### src/rtl/elevator_ctrl.sv
`default_nettype none
// ============================================================================
// Module   : elevator_ctrl
// Purpose  : Collective (SCAN) car scheduler. Consumes latched button
//            requests, moves the car one floor at a time, opens the door at
//            served floors and returns one-cycle clear pulses to the latch.
// Revision : 1.0 - initial release
// ============================================================================
module elevator_ctrl #(
  parameter int BUTTONS_WIDTH = 8,
  parameter int FLOOR_WIDTH   = 3,
  parameter int FLOOR_TICKS   = 4,
  parameter int DOOR_TICKS    = 6
) (
  input  logic                     clk,
  input  logic                     reset,
  input  logic [BUTTONS_WIDTH-1:0] active_in_levels,
  input  logic [BUTTONS_WIDTH-1:0] active_out_up_levels,
  input  logic [BUTTONS_WIDTH-1:0] active_out_down_levels,
  output logic [BUTTONS_WIDTH-1:0] inactive_in_levels,
  output logic [BUTTONS_WIDTH-1:0] inactive_out_up_levels,
  output logic [BUTTONS_WIDTH-1:0] inactive_out_down_levels,
  output logic [FLOOR_WIDTH-1:0]   floor,
  output logic                     dir_up,
  output logic                     moving,
  output logic                     door_open
);

  localparam int c_TCNT_W = (FLOOR_TICKS > 1) ? $clog2(FLOOR_TICKS) : 1;
  localparam int c_DCNT_W = (DOOR_TICKS > 1) ? $clog2(DOOR_TICKS) : 1;
  localparam logic [c_TCNT_W-1:0]    c_TRAVEL_LAST = c_TCNT_W'(FLOOR_TICKS - 1);
  localparam logic [c_DCNT_W-1:0]    c_DOOR_LAST   = c_DCNT_W'(DOOR_TICKS - 1);
  localparam logic [FLOOR_WIDTH-1:0] c_TOP_FLOOR   = FLOOR_WIDTH'(BUTTONS_WIDTH - 1);
  localparam logic [BUTTONS_WIDTH-1:0] c_UP_MASK   = ~(BUTTONS_WIDTH'(1) << (BUTTONS_WIDTH - 1));
  localparam logic [BUTTONS_WIDTH-1:0] c_DN_MASK   = ~BUTTONS_WIDTH'(1);

  typedef enum logic [1:0] {
    ST_IDLE      = 2'd0,
    ST_MOVE_UP   = 2'd1,
    ST_MOVE_DOWN = 2'd2,
    ST_DOOR_OPEN = 2'd3
  } state_t;

  // Bit f of v; floor codes beyond the last floor read as zero.
  function automatic logic f_bit(input logic [BUTTONS_WIDTH-1:0] v,
                                 input logic [FLOOR_WIDTH-1:0] f);
    logic r;
    r = 1'b0;
    for (int i = 0; i < BUTTONS_WIDTH; i++)
      if (FLOOR_WIDTH'(i) == f) r = v[i];
    return r;
  endfunction

  function automatic logic f_above(input logic [BUTTONS_WIDTH-1:0] v,
                                   input logic [FLOOR_WIDTH-1:0] f);
    logic r;
    r = 1'b0;
    for (int i = 0; i < BUTTONS_WIDTH; i++)
      if (FLOOR_WIDTH'(i) > f) r = r | v[i];
    return r;
  endfunction

  function automatic logic f_below(input logic [BUTTONS_WIDTH-1:0] v,
                                   input logic [FLOOR_WIDTH-1:0] f);
    logic r;
    r = 1'b0;
    for (int i = 0; i < BUTTONS_WIDTH; i++)
      if (FLOOR_WIDTH'(i) < f) r = r | v[i];
    return r;
  endfunction

  function automatic logic [BUTTONS_WIDTH-1:0] f_onehot(input logic [FLOOR_WIDTH-1:0] f);
    logic [BUTTONS_WIDTH-1:0] r;
    r = '0;
    for (int i = 0; i < BUTTONS_WIDTH; i++)
      r[i] = (FLOOR_WIDTH'(i) == f);
    return r;
  endfunction

  state_t                   r_state, w_state_nxt;
  logic [FLOOR_WIDTH-1:0]   r_floor, w_floor_nxt;
  logic                     r_dir, w_dir_nxt;
  logic [c_TCNT_W-1:0]      r_tcnt, w_tcnt_nxt;
  logic [c_DCNT_W-1:0]      r_dcnt, w_dcnt_nxt;
  logic                     r_moving, r_door;
  logic [BUTTONS_WIDTH-1:0] r_pin, r_pup, r_pdn;
  logic [BUTTONS_WIDTH-1:0] w_pin, w_pup, w_pdn;

  // The end floors have no hall button pointing out of the building.
  logic [BUTTONS_WIDTH-1:0] w_in, w_up, w_dn, w_req;
  assign w_in  = active_in_levels;
  assign w_up  = active_out_up_levels & c_UP_MASK;
  assign w_dn  = active_out_down_levels & c_DN_MASK;
  assign w_req = w_in | w_up | w_dn;

  // Request summary at the current floor and at the two neighbours.
  logic [FLOOR_WIDTH-1:0] w_floor_up1, w_floor_dn1;
  logic w_here, w_above, w_below, w_clearable;
  logic w_serve_up, w_serve_dn, w_ahead_up1, w_ahead_dn1;
  assign w_floor_up1 = r_floor + FLOOR_WIDTH'(1);
  assign w_floor_dn1 = r_floor - FLOOR_WIDTH'(1);
  assign w_here      = f_bit(w_req, r_floor);
  assign w_above     = f_above(w_req, r_floor);
  assign w_below     = f_below(w_req, r_floor);
  assign w_clearable = f_bit(w_in, r_floor) |
                       (r_dir ? f_bit(w_up, r_floor) : f_bit(w_dn, r_floor));
  assign w_ahead_up1 = f_above(w_req, w_floor_up1);
  assign w_ahead_dn1 = f_below(w_req, w_floor_dn1);
  assign w_serve_up  = f_bit(w_in, w_floor_up1) | f_bit(w_up, w_floor_up1) |
                       (f_bit(w_dn, w_floor_up1) & ~w_ahead_up1);
  assign w_serve_dn  = f_bit(w_in, w_floor_dn1) | f_bit(w_dn, w_floor_dn1) |
                       (f_bit(w_up, w_floor_dn1) & ~w_ahead_dn1);

  logic                     w_decide, w_enter, w_ahead_entry;
  logic [BUTTONS_WIDTH-1:0] w_oh;

  // Next-state, counters, direction and clear-pulse generation.
  always_comb begin
    w_state_nxt   = r_state;
    w_floor_nxt   = r_floor;
    w_dir_nxt     = r_dir;
    w_tcnt_nxt    = r_tcnt;
    w_dcnt_nxt    = r_dcnt;
    w_pin         = '0;
    w_pup         = '0;
    w_pdn         = '0;
    w_decide      = 1'b0;
    w_enter       = 1'b0;
    w_ahead_entry = 1'b0;
    w_oh          = '0;

    case (r_state)
      ST_IDLE: w_decide = 1'b1;
      ST_MOVE_UP: begin
        if (r_tcnt == c_TRAVEL_LAST) begin
          w_tcnt_nxt = '0;
          if (r_floor == c_TOP_FLOOR) begin
            w_state_nxt = ST_IDLE;
          end else begin
            w_floor_nxt = w_floor_up1;
            if (w_serve_up)        w_enter     = 1'b1;
            else if (!w_ahead_up1) w_state_nxt = ST_IDLE;
          end
        end else begin
          w_tcnt_nxt = r_tcnt + c_TCNT_W'(1);
        end
      end
      ST_MOVE_DOWN: begin
        if (r_tcnt == c_TRAVEL_LAST) begin
          w_tcnt_nxt = '0;
          if (r_floor == '0) begin
            w_state_nxt = ST_IDLE;
          end else begin
            w_floor_nxt = w_floor_dn1;
            if (w_serve_dn)        w_enter     = 1'b1;
            else if (!w_ahead_dn1) w_state_nxt = ST_IDLE;
          end
        end else begin
          w_tcnt_nxt = r_tcnt + c_TCNT_W'(1);
        end
      end
      ST_DOOR_OPEN: begin
        if (r_dcnt == c_DOOR_LAST) begin
          w_dcnt_nxt = '0;
          if (w_clearable) w_enter  = 1'b1;
          else             w_decide = 1'b1;
        end else begin
          w_dcnt_nxt = r_dcnt + c_DCNT_W'(1);
        end
      end
      default: w_state_nxt = ST_IDLE;
    endcase

    // Idle-style choice: serve here, else follow the preferred direction.
    if (w_decide) begin
      w_state_nxt = ST_IDLE;
      if (w_here) begin
        w_enter = 1'b1;
      end else if (w_above && (r_dir || !w_below)) begin
        w_state_nxt = ST_MOVE_UP;
        w_dir_nxt   = 1'b1;
        w_tcnt_nxt  = '0;
      end else if (w_below) begin
        w_state_nxt = ST_MOVE_DOWN;
        w_dir_nxt   = 1'b0;
        w_tcnt_nxt  = '0;
      end
    end

    // Door entry clears the served buttons and reverses at the end of a sweep.
    if (w_enter) begin
      w_state_nxt   = ST_DOOR_OPEN;
      w_dcnt_nxt    = '0;
      w_tcnt_nxt    = '0;
      w_oh          = f_onehot(w_floor_nxt);
      w_pin         = w_oh & w_in;
      w_ahead_entry = r_dir ? f_above(w_req, w_floor_nxt) : f_below(w_req, w_floor_nxt);
      if (r_dir) w_pup = w_oh & w_up;
      else       w_pdn = w_oh & w_dn;
      if (!w_ahead_entry) begin
        w_dir_nxt = ~r_dir;
        if (r_dir) w_pdn = w_oh & w_dn;
        else       w_pup = w_oh & w_up;
      end
    end
  end

  // State and registered outputs.
  always_ff @(posedge clk) begin
    if (reset) begin
      r_state  <= ST_IDLE;
      r_floor  <= '0;
      r_dir    <= 1'b1;
      r_tcnt   <= '0;
      r_dcnt   <= '0;
      r_moving <= 1'b0;
      r_door   <= 1'b0;
      r_pin    <= '0;
      r_pup    <= '0;
      r_pdn    <= '0;
    end else begin
      r_state  <= w_state_nxt;
      r_floor  <= w_floor_nxt;
      r_dir    <= w_dir_nxt;
      r_tcnt   <= w_tcnt_nxt;
      r_dcnt   <= w_dcnt_nxt;
      r_moving <= (w_state_nxt == ST_MOVE_UP) || (w_state_nxt == ST_MOVE_DOWN);
      r_door   <= (w_state_nxt == ST_DOOR_OPEN);
      r_pin    <= w_pin;
      r_pup    <= w_pup;
      r_pdn    <= w_pdn;
    end
  end

  assign floor                    = r_floor;
  assign dir_up                   = r_dir;
  assign moving                   = r_moving;
  assign door_open                = r_door;
  assign inactive_in_levels       = r_pin;
  assign inactive_out_up_levels   = r_pup;
  assign inactive_out_down_levels = r_pdn;

endmodule
`default_nettype wire

### config.mk
export PLATFORM = asap7
export DESIGN_NAME = elevator_ctrl
export DESIGN_NICKNAME = d
export VERILOG_FILES = /design/src/rtl/elevator_ctrl.sv
export SDC_FILE = /design/constraint.sdc
export NUM_CORES = 1
export LEC_CHECK = 0
export BUFFER_PORTS_ARGS = -buffer_cell BUFx2_ASAP7_75t_R
export CORE_ASPECT_RATIO = 0.9
export CORE_MARGIN = 0.5
export CORE_UTILIZATION = 57
export CORNER = TC
export DETAILED_ROUTE_END_ITERATION = 12
export GPL_TIMING_DRIVEN = 1
export PLACE_DENSITY_LB_ADDON = 0.08
export SYNTH_ARGS = -nofsm -noshare
export SYNTH_HDL_FRONTEND = slang
export SYNTH_SLANG_ARGS = --single-unit
export TNS_END_PERCENT = 20
### constraint.sdc
# times in ps, capacitances in fF
create_clock -name clk -period 411 [get_ports clk]
set_input_delay 20.55 -clock clk [delete_from_list [all_inputs] [get_ports clk]]
set_output_delay 20.55 -clock clk [all_outputs]
set_load 5 [all_outputs]
==> impl_results.md, run 1 <==
- Final setup violation count: 0
- PortBufs: 51
- Final Slew Violations: 0
- Vias/cell: roughly 7.7
- Critical Path, Cell by Cell: BUFx6f -> INVx3 -> AND3x1 -> AO32x1 -> NOR3x1 -> AOI211x1 -> AO31x2 -> AND3x2 -> AND4x2
- WS Path Type: flip-flop to flip-flop
- Post-synth top area share: a little under a quarter
- Critical Path Sink Type: flip-flop
- CP top delay family: simple AND/OR/NAND/NOR gates
- Post-CTS Repair Setup Buffers: 0
- Avg Inst Size Synth: approximately 0.12 um^2
- Post-synth cell types: 48
- Die Wd: 10.3 um
- Largest net degree at the start of global routing: 30
- ANT cells: 0
- CTS clock-pin slew for the worst setup and hold paths: 40 ps
- Crit path depth: 9
- Setup Total Neg Slack: 0 ps
- RSZ-0062 raised after global routing: false
- Worst Skew: a little under 7 ps
- CTS resizes: 0
- First-pass GRT wire length: 1.63 mm
- Slowest cell on the critical path: DFFHQNx1
- NumNets Final: approximately 490
- CP Max Fanout: 26
- Main flop type after synthesis: DFFHQNx1
- First-pass iteration count of the detailed router: 4
- Cell Area, Synth: 43.9 um^2
- Crit share post-route: 98.7%
- Worst r2r path cells: 9
- Initial core utilization: about three fifths
- Tightest Pin Transition: 92.0 ps
- TritonCTS Buffers: 5
- Fraction of registers with async set/reset: 0%
- Post-Synthesis Cells: 374
- Clock sinks: 35
- CP startpoint kind: flip-flop
- CTS tree: built
- Hold WC Path Type: input port to flip-flop
- Hold Violations, Final: 0
- P&R area growth vs syn: 18.4%
- Final HPWL DP: slightly below 800 um
- Pwr Total: 0.292 mW
- Gp weighted congestion: around 0.6
- Critical path buffers and inverters: 2
- Final WL: ~1.1 mm
- CP required: roughly 460 ps
- Drt drc: 0
- Vias in the first global route: around 3300
- Worst-Skew Late Latency: 57 ps
- Max_slew headroom: a little under three quarters
- Top post-synthesis cells by area: DFFHQNx1, AO21x1, AND2x2, AND3x1, OR3x1
- Register bit total from synthesis: 35
- Hold Path Cell Cnt: 3
- Core area: around 74 um^2
- Synth warnings: 1
- Die Area: approximately 96 um^2
- Max VDD drop: between 2000 and 3000 uV
- Std-Cell Rows: 30
- Max cap viols: 0
- CTS H-tree depth: 2
- Vias: 4013
- # IOs: 56
- Initial DRC Count: between 80 and 90
- Grt ovf: 0
- Arrival time worst endpoint: approximately 450 ps
- DR WL/cell: 2.05 um
- Fillers: 431
- Min Tclk post-route: 406 ps
- Static Leak: 51.1 nW
- Post-place instance area: approximately 48 um^2
- Vert. Die Dim: just over 9 um
- Layout cell share with drive strength beyond 1: roughly 47%
- Total GRT Usage: 13.7%
- Post-synth top area cell: DFFHQNx1
- Root Driver: BUFx2
- Fin area: 52.0 um^2
- Seq/Total Area, Yosys: a little under a quarter
- Pwr per Cell Area: 5620 nW/um^2
- Antenna Violating Nets Remaining: 0
- CTS max path bufs: 2
- Fmax: 2.47 GHz
- Slowest cell delay on critical path: between 60 and 70 ps
- Status: finished, final reports clean
## cells by family after synthesis
kind of cell	count (synthesis)	synth area share (%)
other cells	1	0.0996
compound gates	103	28.6
flops	35	23.2
simple gates	163	35.1
xor+xnor	3	1.10
buf+inv	69	11.8
## worst min-delay path, delay by kind of cell
kind	cells	cell delay, ps
buffers and inverters	2	37
and+or+nand+nor	1	19
## synthesized netlist by cell type, types with 3 or more instances
library cell / count
BUFx2: 8
AND4x2: 6
BUFx3: 5
AND2x2: 25
AO32x1: 7
BUFx12f: 3
OA211x2: 11
BUFx6f: 9
INVx1: 40
AOI21x1: 11
NAND2x1: 17
DFFHQNx1: 35
AND4x1: 11
OR3x1: 24
AND3x1: 25
AO31x2: 3
OR2x2: 16
OR4x1: 6
OAI21x1: 7
AO21x1: 27
AOI211x1: 3
AND3x2: 7
NOR2x1: 16
OA21x2: 11
AO221x1: 8
## what timing repair did
item                                    4_1_cts  5_1_grt
hold buffers                                 41        2
endpoints found under the hold margin        24        2
endpoints found under the setup margin        0        0
## through the flow
| step | hold slack [ps] | worst slack (ps) | std cells | util, % |
|---|---|---|---|---|
| final | 0.104 | 5.33 | 524 | 69.9 |
| after global routing | 0.655 | 2.63 | 524 | 69.9 |
| after CTS | 0.0217 | 15.2 | 522 | 69.7 |
| after detailed placement | 43.1 | 21.4 | 473 | 63.9 |
| after global placement | 43.5 | 24.2 | 473 | 63.9 |
| after floorplan | 18.0 | 56.5 | 375 | - |
## layout by cell type (no fill, tap or decap), types with 8 or more instances in the layout
cell / n
BUFx2: 99
INVx1: 40
DFFHQNx1: 35
AO21x1: 27
AND2x2: 25
AND3x1: 25
OR3x1: 24
NAND2x1: 17
OR2x2: 16
NOR2x1: 16
OA211x2: 11
OA21x2: 11
AOI21x1: 11
AND4x1: 11
BUFx3: 10
AO221x1: 8
## metal layers
layer / vias up / routed length [um] / GRT usage, %
M6: 0 / 0 / 0
M1: 1522 / - / -
M3: 346 / 492 / 25.0
M2: 2102 / 401 / 35.7
M7: - / 0 / 0
M4: 43 / 153 / 3.74
M5: 0 / 25 / 2.47
## cell type report
class | count | area (um^2) | area share, %
clock buffers | 7 | 1.24 | 2.38
clock inverters | 1 | 0.117 | 0.224
tie cells | 2 | 0.0875 | 0.168
multi-input cells | 269 | 28.5 | 54.8
repair buffers | 107 | 8.16 | 15.7
inverters | 43 | 1.95 | 3.76
well taps | 60 | 1.75 | 3.36
flip-flops and latches | 35 | 10.2 | 19.6
## final timing paths
check                                             start                     endpoint  slack [ps]
worst min register to register                r_tcnt[1]                    r_tcnt[1]          78
worst max-delay path                           floor[0]  inactive_out_down_levels[2]           5
worst min-delay path            active_out_up_levels[4]    inactive_out_up_levels[4]         0.1
worst max register to register                 floor[0]  inactive_out_down_levels[2]           5
## flip-flops by register name, indices dropped and copies added, names as in the netlist
signal                    flops
door_open                     1
inactive_out_up_levels        7
moving                        1
inactive_in_levels            8
r_dcnt                        3
dir_up                        1
r_tcnt                        2
r_state                       2
floor                         3
inactive_out_down_levels      7
## where the power goes
| part | switching, mW | internal [mW] | leakage [nW] |
|---|---|---|---|
| clock | 0.0405 | 0.0622 | 1.93 |
| sequential | 0.00473 | 0.106 | 7.69 |
| combinational | 0.0409 | 0.0374 | 41.5 |
| total | 0.0862 | 0.206 | 51.1 |
Note: power is estimated with default switching activity, not from simulation.
==> run 2, diff against run 1 <==
--- a/config.mk
+++ b/config.mk
@@ -7,8 +7,8 @@
 export LEC_CHECK = 0
 export BUFFER_PORTS_ARGS = -buffer_cell BUFx2_ASAP7_75t_R
 export CORE_ASPECT_RATIO = 0.9
-export CORE_MARGIN = 0.5
-export CORE_UTILIZATION = 57
+export CORE_MARGIN = 2.5
+export CORE_UTILIZATION = 58
 export CORNER = TC
 export DETAILED_ROUTE_END_ITERATION = 12
 export GPL_TIMING_DRIVEN = 1
==> constraint.sdc (replaced) <==
# times in ps, capacitances in fF
create_clock -name clk -period 411 [get_ports clk]
set_input_delay 20.55 -clock clk [delete_from_list [all_inputs] [get_ports clk]]
set_output_delay 20.55 -clock clk [all_outputs]
set_load 0.5 [all_outputs]
==> impl_results.md, run 2 (synthesized netlist as in run 1, its figures left out) <==
- Status: finished, violations left
- Failing checks: negative hold slack
- Hold Violations, Final: 1 (+1)
- CTS max path bufs: 2 (unchanged)
- Initial core utilization: 61.5% (+2.4 points)
- DR WL/cell: 2.33 um (+14%)
- Layout Cells excl Fill: 510 (-2.7%)
- CTS H-tree depth: 2 (unchanged)
- Die Wd: 14.2 um (+38%)
- Slowest cell on the critical path: DFFHQNx1
- Hold_ws: -0.448 ps (-0.552 ps)
- Arrival time worst endpoint: 440 ps (-10 ps)
- Setup Total Neg Slack: 0 ps (unchanged)
- Grt ovf: 0 (unchanged)
- Hold WC Path Type: input port to flip-flop
- Vias/cell: 7.72 (+0.85%)
- Total GRT Usage: 7.36% (-6.3 points)
- Max VDD drop: 1700 uV (-37%)
- WL M4: 194 um (+27%)
- Layout cell share with drive strength beyond 1: 45.4% (-1.4 points)
- First-pass GRT wire length: 1.80 mm (+10%)
- Root Driver: BUFx2
- M3 WL: 540 um (+9.8%)
- Final WL: 1.19 mm (+11%)
- CTS clock-pin slew for the worst setup and hold paths: 40 ps (about the same)
- Min Tclk post-route: 399 ps (-6.82 ps)
- Max cap viols: 0 (unchanged)
- Wl on M2: 416 um (+3.7%)
- Critical path buffers and inverters: 2 (unchanged)
- Fin worst setup slack: 12.1 ps (+6.82 ps)
- Gp weighted congestion: 0.589 (+0.15%)
- Antenna Violating Nets Remaining: 0 (unchanged)
- ANT cells: 0 (unchanged)
- Final setup violation count: 0 (unchanged)
- Worst Skew: 6.74 ps (-0.0658 ps)
- Slowest cell delay on critical path: 58 ps (-2 ps)
- Critical Path, Cell by Cell: BUFx6f -> INVx4 -> AND3x1 -> AO32x1 -> NOR3x1 -> AOI211x1 -> AO31x2 -> AND3x2 -> AND4x2
- PortBufs: 51 (unchanged)
- CTS tree: built
- Die Area: 188 um^2 (+96%)
- Vias: 3939 (-1.8%)
- P&R area growth vs syn: 15.9%
- WS Path Type: flip-flop to flip-flop
- First-pass iteration count of the detailed router: 4 (unchanged)
- Final Slew Violations: 0 (unchanged)
- TritonCTS Buffers: 5 (unchanged)
- Vert. Die Dim: 13.3 um (+42%)
- Tightest Pin Transition: 97.0 ps (+4.93 ps)
- Critical Path Sink Type: flip-flop
- RSZ-0062 raised after global routing: false
- Dpl cells: 472 (-0.21%)
- Pre-CTS setup slack: 19.5 ps (-1.93 ps)
- Max_slew headroom: 69.7% (-1.5 points)
- Fmax: 2.51 GHz (+1.7%)
- Core area: 71.5 um^2 (-3.9%)
- # IOs: 56 (unchanged)
- Initial DRC Count: 226 (+160%)
- Drt drc: 0 (unchanged)
- Std-Cell Rows: 29 (-3.3%)
- CP top delay family: simple AND/OR/NAND/NOR gates
- CP startpoint kind: flip-flop
- Crit share post-route: 97.0% (-1.7 points)
- Pwr per Cell Area: 5350 nW/um^2 (-4.8%)
- Static Leak: 50.0 nW (-2.1%)
- CP Max Fanout: 26 (unchanged)
- Max FFs per register: 8 (unchanged)
- NumNets Final: 477 (-2.5%)
- Fillers: 387 (-10%)
- Worst-Skew Late Latency: 55 ps (about the same)
- Clock sinks: 35 (unchanged)
- Largest net degree at the start of global routing: 30 (unchanged)
- CP required: 452 ps (-3 ps)
- Most frequent cells in the layout: BUFx2, INVx1, DFFHQNx1
- Commonest non-fill, non-tap cell in the layout: BUFx2
- Vias in the first global route: 3377 (+1.0%)
- Final HPWL DP: 888 um (+14%)
==> run 2: changes by cell type in the layout (fill, tap and decap cells not counted) <==
| cell | delta |
|---|---|
| BUFx2 | -12 |
| INVx3 | -2 |
| INVx4 | +2 |
| BUFx10 | +1 |
| BUFx24 | -1 |
| BUFx6f | +1 |
| INVx6 | -1 |
==> run 2: tightest hold or removal path, stage by stage <==
cell and delay [ps]:
BUFx2 13, BUFx2 23, NOR2x1 16
==> run 2: path summary, 6_finish.rpt <==
path                                start                          end  slack (ps)  cells after the start
worst max-delay path             floor[0]  inactive_out_down_levels[2]          12                      9
worst max register to register   floor[0]  inactive_out_down_levels[2]          12                      9
worst min-delay path                reset                     floor[1]        -0.4                      3
worst min register to register  r_tcnt[1]                    r_tcnt[1]          80                      2
==> run 2: through the flow <==
step / util [%] / hold slack (ps) / instance area, um^2 / power [mW]
2_1_floorplan: - / 18.0 / 44.0 / 0.170
4_1_cts: 70.8 / 0.0652 / 50.6 / 0.271
3_3_place_gp: 66.6 / 42.6 / 47.6 / 0.185
6_report: 71.2 / -0.448 / 50.9 / 0.272
5_1_grt: 71.2 / 0.114 / 50.9 / 0.279
3_5_place_dp: 66.6 / 42.9 / 47.6 / 0.186
==> run 2: area by class of cell <==
cell class	instances	area, um^2	area share (%)
well taps	58	1.69	3.32
tie cells	2	0.0875	0.172
clock buffers	8	1.08	2.12
multi-input cells	269	28.5	56.0
repair buffers	95	7.36	14.5
flip-flops and latches	35	10.2	20.1
inverters	43	1.98	3.90
==> run 2: where the power goes <==
group,switching [mW],leakage [nW],total (mW),internal [mW]
Combinational,0.0389,40.9,0.0769,0.0379
Clock,0.0369,1.43,0.0858,0.0489
Sequential,0.00315,7.69,0.110,0.107
Total,0.0790,50.0,0.272,0.193
==> run 2: layer usage <==
| metal | vias up | part of all wire (%) | GRT usage [%] |
|---|---|---|---|
| M7 | - | 0 | 0 |
| M6 | 0 | 0 | 0 |
| M5 | 0 | 3.2 | 1.53 |
| M4 | 43 | 16 | 2.94 |
| M3 | 368 | 45 | 13.4 |
| M2 | 2030 | 35 | 17.9 |
| M1 | 1498 | - | - |
==> run 2: timing repair <==
item                                    in CTS  in global routing
gates resized for setup                      0                  2
endpoints found under the setup margin       0                  5
setup buffers                                0                  0
hold buffers                                26                  4
hold endpoints to repair                    24                  4
==> run 3, diff against run 2 <==
--- a/config.mk
+++ b/config.mk
@@ -10,9 +10,11 @@
 export CORE_MARGIN = 2.5
 export CORE_UTILIZATION = 58
 export CORNER = TC
+export CTS_CLUSTER_SIZE = 30
 export DETAILED_ROUTE_END_ITERATION = 12
 export GPL_TIMING_DRIVEN = 1
 export PLACE_DENSITY_LB_ADDON = 0.08
+export SKIP_CTS_REPAIR_TIMING = 1
 export SYNTH_ARGS = -nofsm -noshare
 export SYNTH_HDL_FRONTEND = slang
 export SYNTH_SLANG_ARGS = --single-unit
==> constraint.sdc (replaced) <==
# times in ps, capacitances in fF
create_clock -name clk -period 411 [get_ports clk]
set_input_delay 20.55 -clock clk [delete_from_list [all_inputs] [get_ports clk]]
set_output_delay 20.55 -clock clk [all_outputs]
set_load 2 [all_outputs]
==> impl_results.md, run 3 (synthesized netlist as in run 1, its figures left out) <==
- First-pass iteration count of the detailed router: 4 (unchanged)
- Pwr per Cell Area: 5390 nW/um^2 (+0.64%)
- Slowest cell on the critical path: DFFHQNx1
- Core area: 71.5 um^2 (unchanged)
- Max_slew headroom: 70.1% (+0.38 points)
- Arrival time worst endpoint: 445 ps (+5 ps)
- First-pass GRT wire length: 1.75 mm (-2.6%)
- Vias in the first global route: 3275 (-3.0%)
- Root Driver: BUFx2
- CTS tree: built
- Critical Path, Cell by Cell: BUFx6f -> INVx3 -> AND2x2 -> AO221x1 -> AND4x1 -> AO221x1 -> AO31x2 -> AND3x2 -> AND4x2
- Critical Path Sink Type: flip-flop
- Tightest Pin Transition: 95.7 ps (-1.22 ps)
- # IOs: 56 (unchanged)
- Worst r2r path cells: 9 (unchanged)
- Fin area: 50.9 um^2 (about the same)
- Failing checks: negative hold slack
- Worst Skew: 6.86 ps (+0.122 ps)
- Vias: 3958 (+0.48%)
- CTS H-tree depth: 2 (unchanged)
- Fmax: 2.47 GHz (-1.3%)
- CP required: 452 ps (about the same)
- Setup Total Neg Slack: 0 ps (unchanged)
- Worst-Skew Late Latency: 55 ps (about the same)
- PortBufs: 51 (unchanged)
- Fin worst setup slack: 6.88 ps (-5.26 ps)
- DR WL/cell: 2.34 um (+0.42%)
- Final Slew Violations: 0 (unchanged)
- TritonCTS Buffers: 5 (unchanged)
- Largest net degree at the start of global routing: 30 (unchanged)
- Die Area: 188 um^2 (unchanged)
- Initial core utilization: 61.5% (unchanged)
- R2R setup slack: 7 ps (-5 ps)
- End of the worst register-to-register path: inactive_out_down_levels[2]
- CTS max path bufs: 2 (unchanged)
- Crit path depth: 9 (unchanged)
- Drt drc: 0 (unchanged)
- Static Leak: 50.0 nW (about the same)
- Critical path capture point: inactive_out_down_levels[2]
- Final HPWL DP: 888 um (unchanged)
- Clock sinks: 35 (unchanged)
- Post-place instance area: 47.6 um^2 (unchanged)
- Pwr Total: 0.274 mW (+0.61%)
- Gp weighted congestion: 0.589 (unchanged)
- Hold_ws: -1.37 ps (-0.920 ps)
- Total GRT Usage: 7.21% (-0.16 points)
- Layout cell share with drive strength beyond 1: 45.4% (unchanged)
- Critical path buffers and inverters: 2 (unchanged)
- Max cap viols: 0 (unchanged)
- Final WL: 1.19 mm (+0.42%)
- Vias/cell: 7.76 (+0.48%)
- Max FFs per register: 8 (unchanged)
- Antenna Violating Nets Remaining: 0 (unchanged)
- CP top delay family: simple AND/OR/NAND/NOR gates
- P&R area growth vs syn: 15.8% (about the same)
- Crit share post-route: 98.3% (+1.3 points)
- Grt ovf: 0 (unchanged)
- Max VDD drop: 1770 uV (+4.1%)
- CP Max Fanout: 24 (-7.7%)
- Pre-CTS setup slack: 19.5 ps (unchanged)
- Slowest cell delay on critical path: 58 ps (about the same)
- CTS clock-pin slew for the worst setup and hold paths: 41 ps (about the same)
- Most frequent cells in the layout: BUFx2, INVx1, DFFHQNx1
- Hold WC Path Type: input port to flip-flop
- Hold Violations, Final: 1 (unchanged)
- Final setup violation count: 0 (unchanged)
- ANT cells: 0 (unchanged)
- Commonest non-fill, non-tap cell in the layout: BUFx2
- Std-Cell Rows: 29 (unchanged)
- CP startpoint kind: flip-flop
- RSZ-0062 raised after global routing: false
- Status: finished, violations left
- CP most frequent cell: AO221x1
- NumNets Final: 477 (unchanged)
- Reg-to-Reg Start: floor[2]
- Min Tclk post-route: 404 ps (+5.26 ps)
- Worst Setup SP: floor[2]
- Initial DRC Count: 219 (-3.1%)
- Vert. Die Dim: 13.3 um (unchanged)
- WS Path Type: flip-flop to flip-flop
- Die Wd: 14.2 um (unchanged)
## run 3: report_power, final
group          total, mW  internal (mW)  switching, mW
sequential         0.110          0.107        0.00316
clock             0.0860         0.0489         0.0371
combinational     0.0783         0.0380         0.0403
total              0.274          0.193         0.0806
## run 3: area by class of cell
class                      count  area [um^2]
clock buffer                   8         1.08
fill                         389         20.6
inverter                      43         1.97
multi-input combinational    269         28.5
sequential                    35         10.2
tap                           58         1.69
tie                            2       0.0875
timing repair buffer          95         7.36
## run 3: how the worst min path moves through the flow
stage,startpoint,end,slack (ps),cells after the start
final,reset,floor[1],-1,3
after global routing,reset,floor[1],-0.06,3
after global placement,active_out_down_levels[7],inactive_out_down_levels[7],43,2
after detailed placement,active_out_down_levels[7],inactive_out_down_levels[7],43,2
after floorplan,reset,floor[1],18,1
after CTS,active_out_down_levels[7],inactive_out_down_levels[7],-20,2
## run 3: worst reg2reg max path, stage delays in order (launching register included)
cell      delay, ps
DFFHQNx1         58
BUFx6f           30
INVx3            47
AND2x2           35
AO221x1          31
AND4x1           33
AO221x1          29
AO31x2           35
AND3x2           49
AND4x2           44
## run 3: per-stage QoR
stage	util [%]	std cells
6_report	71.2	510
5_1_grt	71.2	510
4_1_cts	68.1	480
3_5_place_dp	66.6	472
3_3_place_gp	66.6	472
2_1_floorplan	-	375
## run 3: metal layers
metal | share of wire, % | GRT usage (%) | routed length [um] | vias up
M1 | - | - | - | 1498
M3 | 44 | 12.6 | 523 | 385
M7 | 0 | 0 | 0 | -
M2 | 35 | 17.6 | 419 | 2029
M6 | 0 | 0 | 0 | 0
M4 | 16 | 2.84 | 196 | 46
M5 | 4.4 | 2.08 | 53 | 0
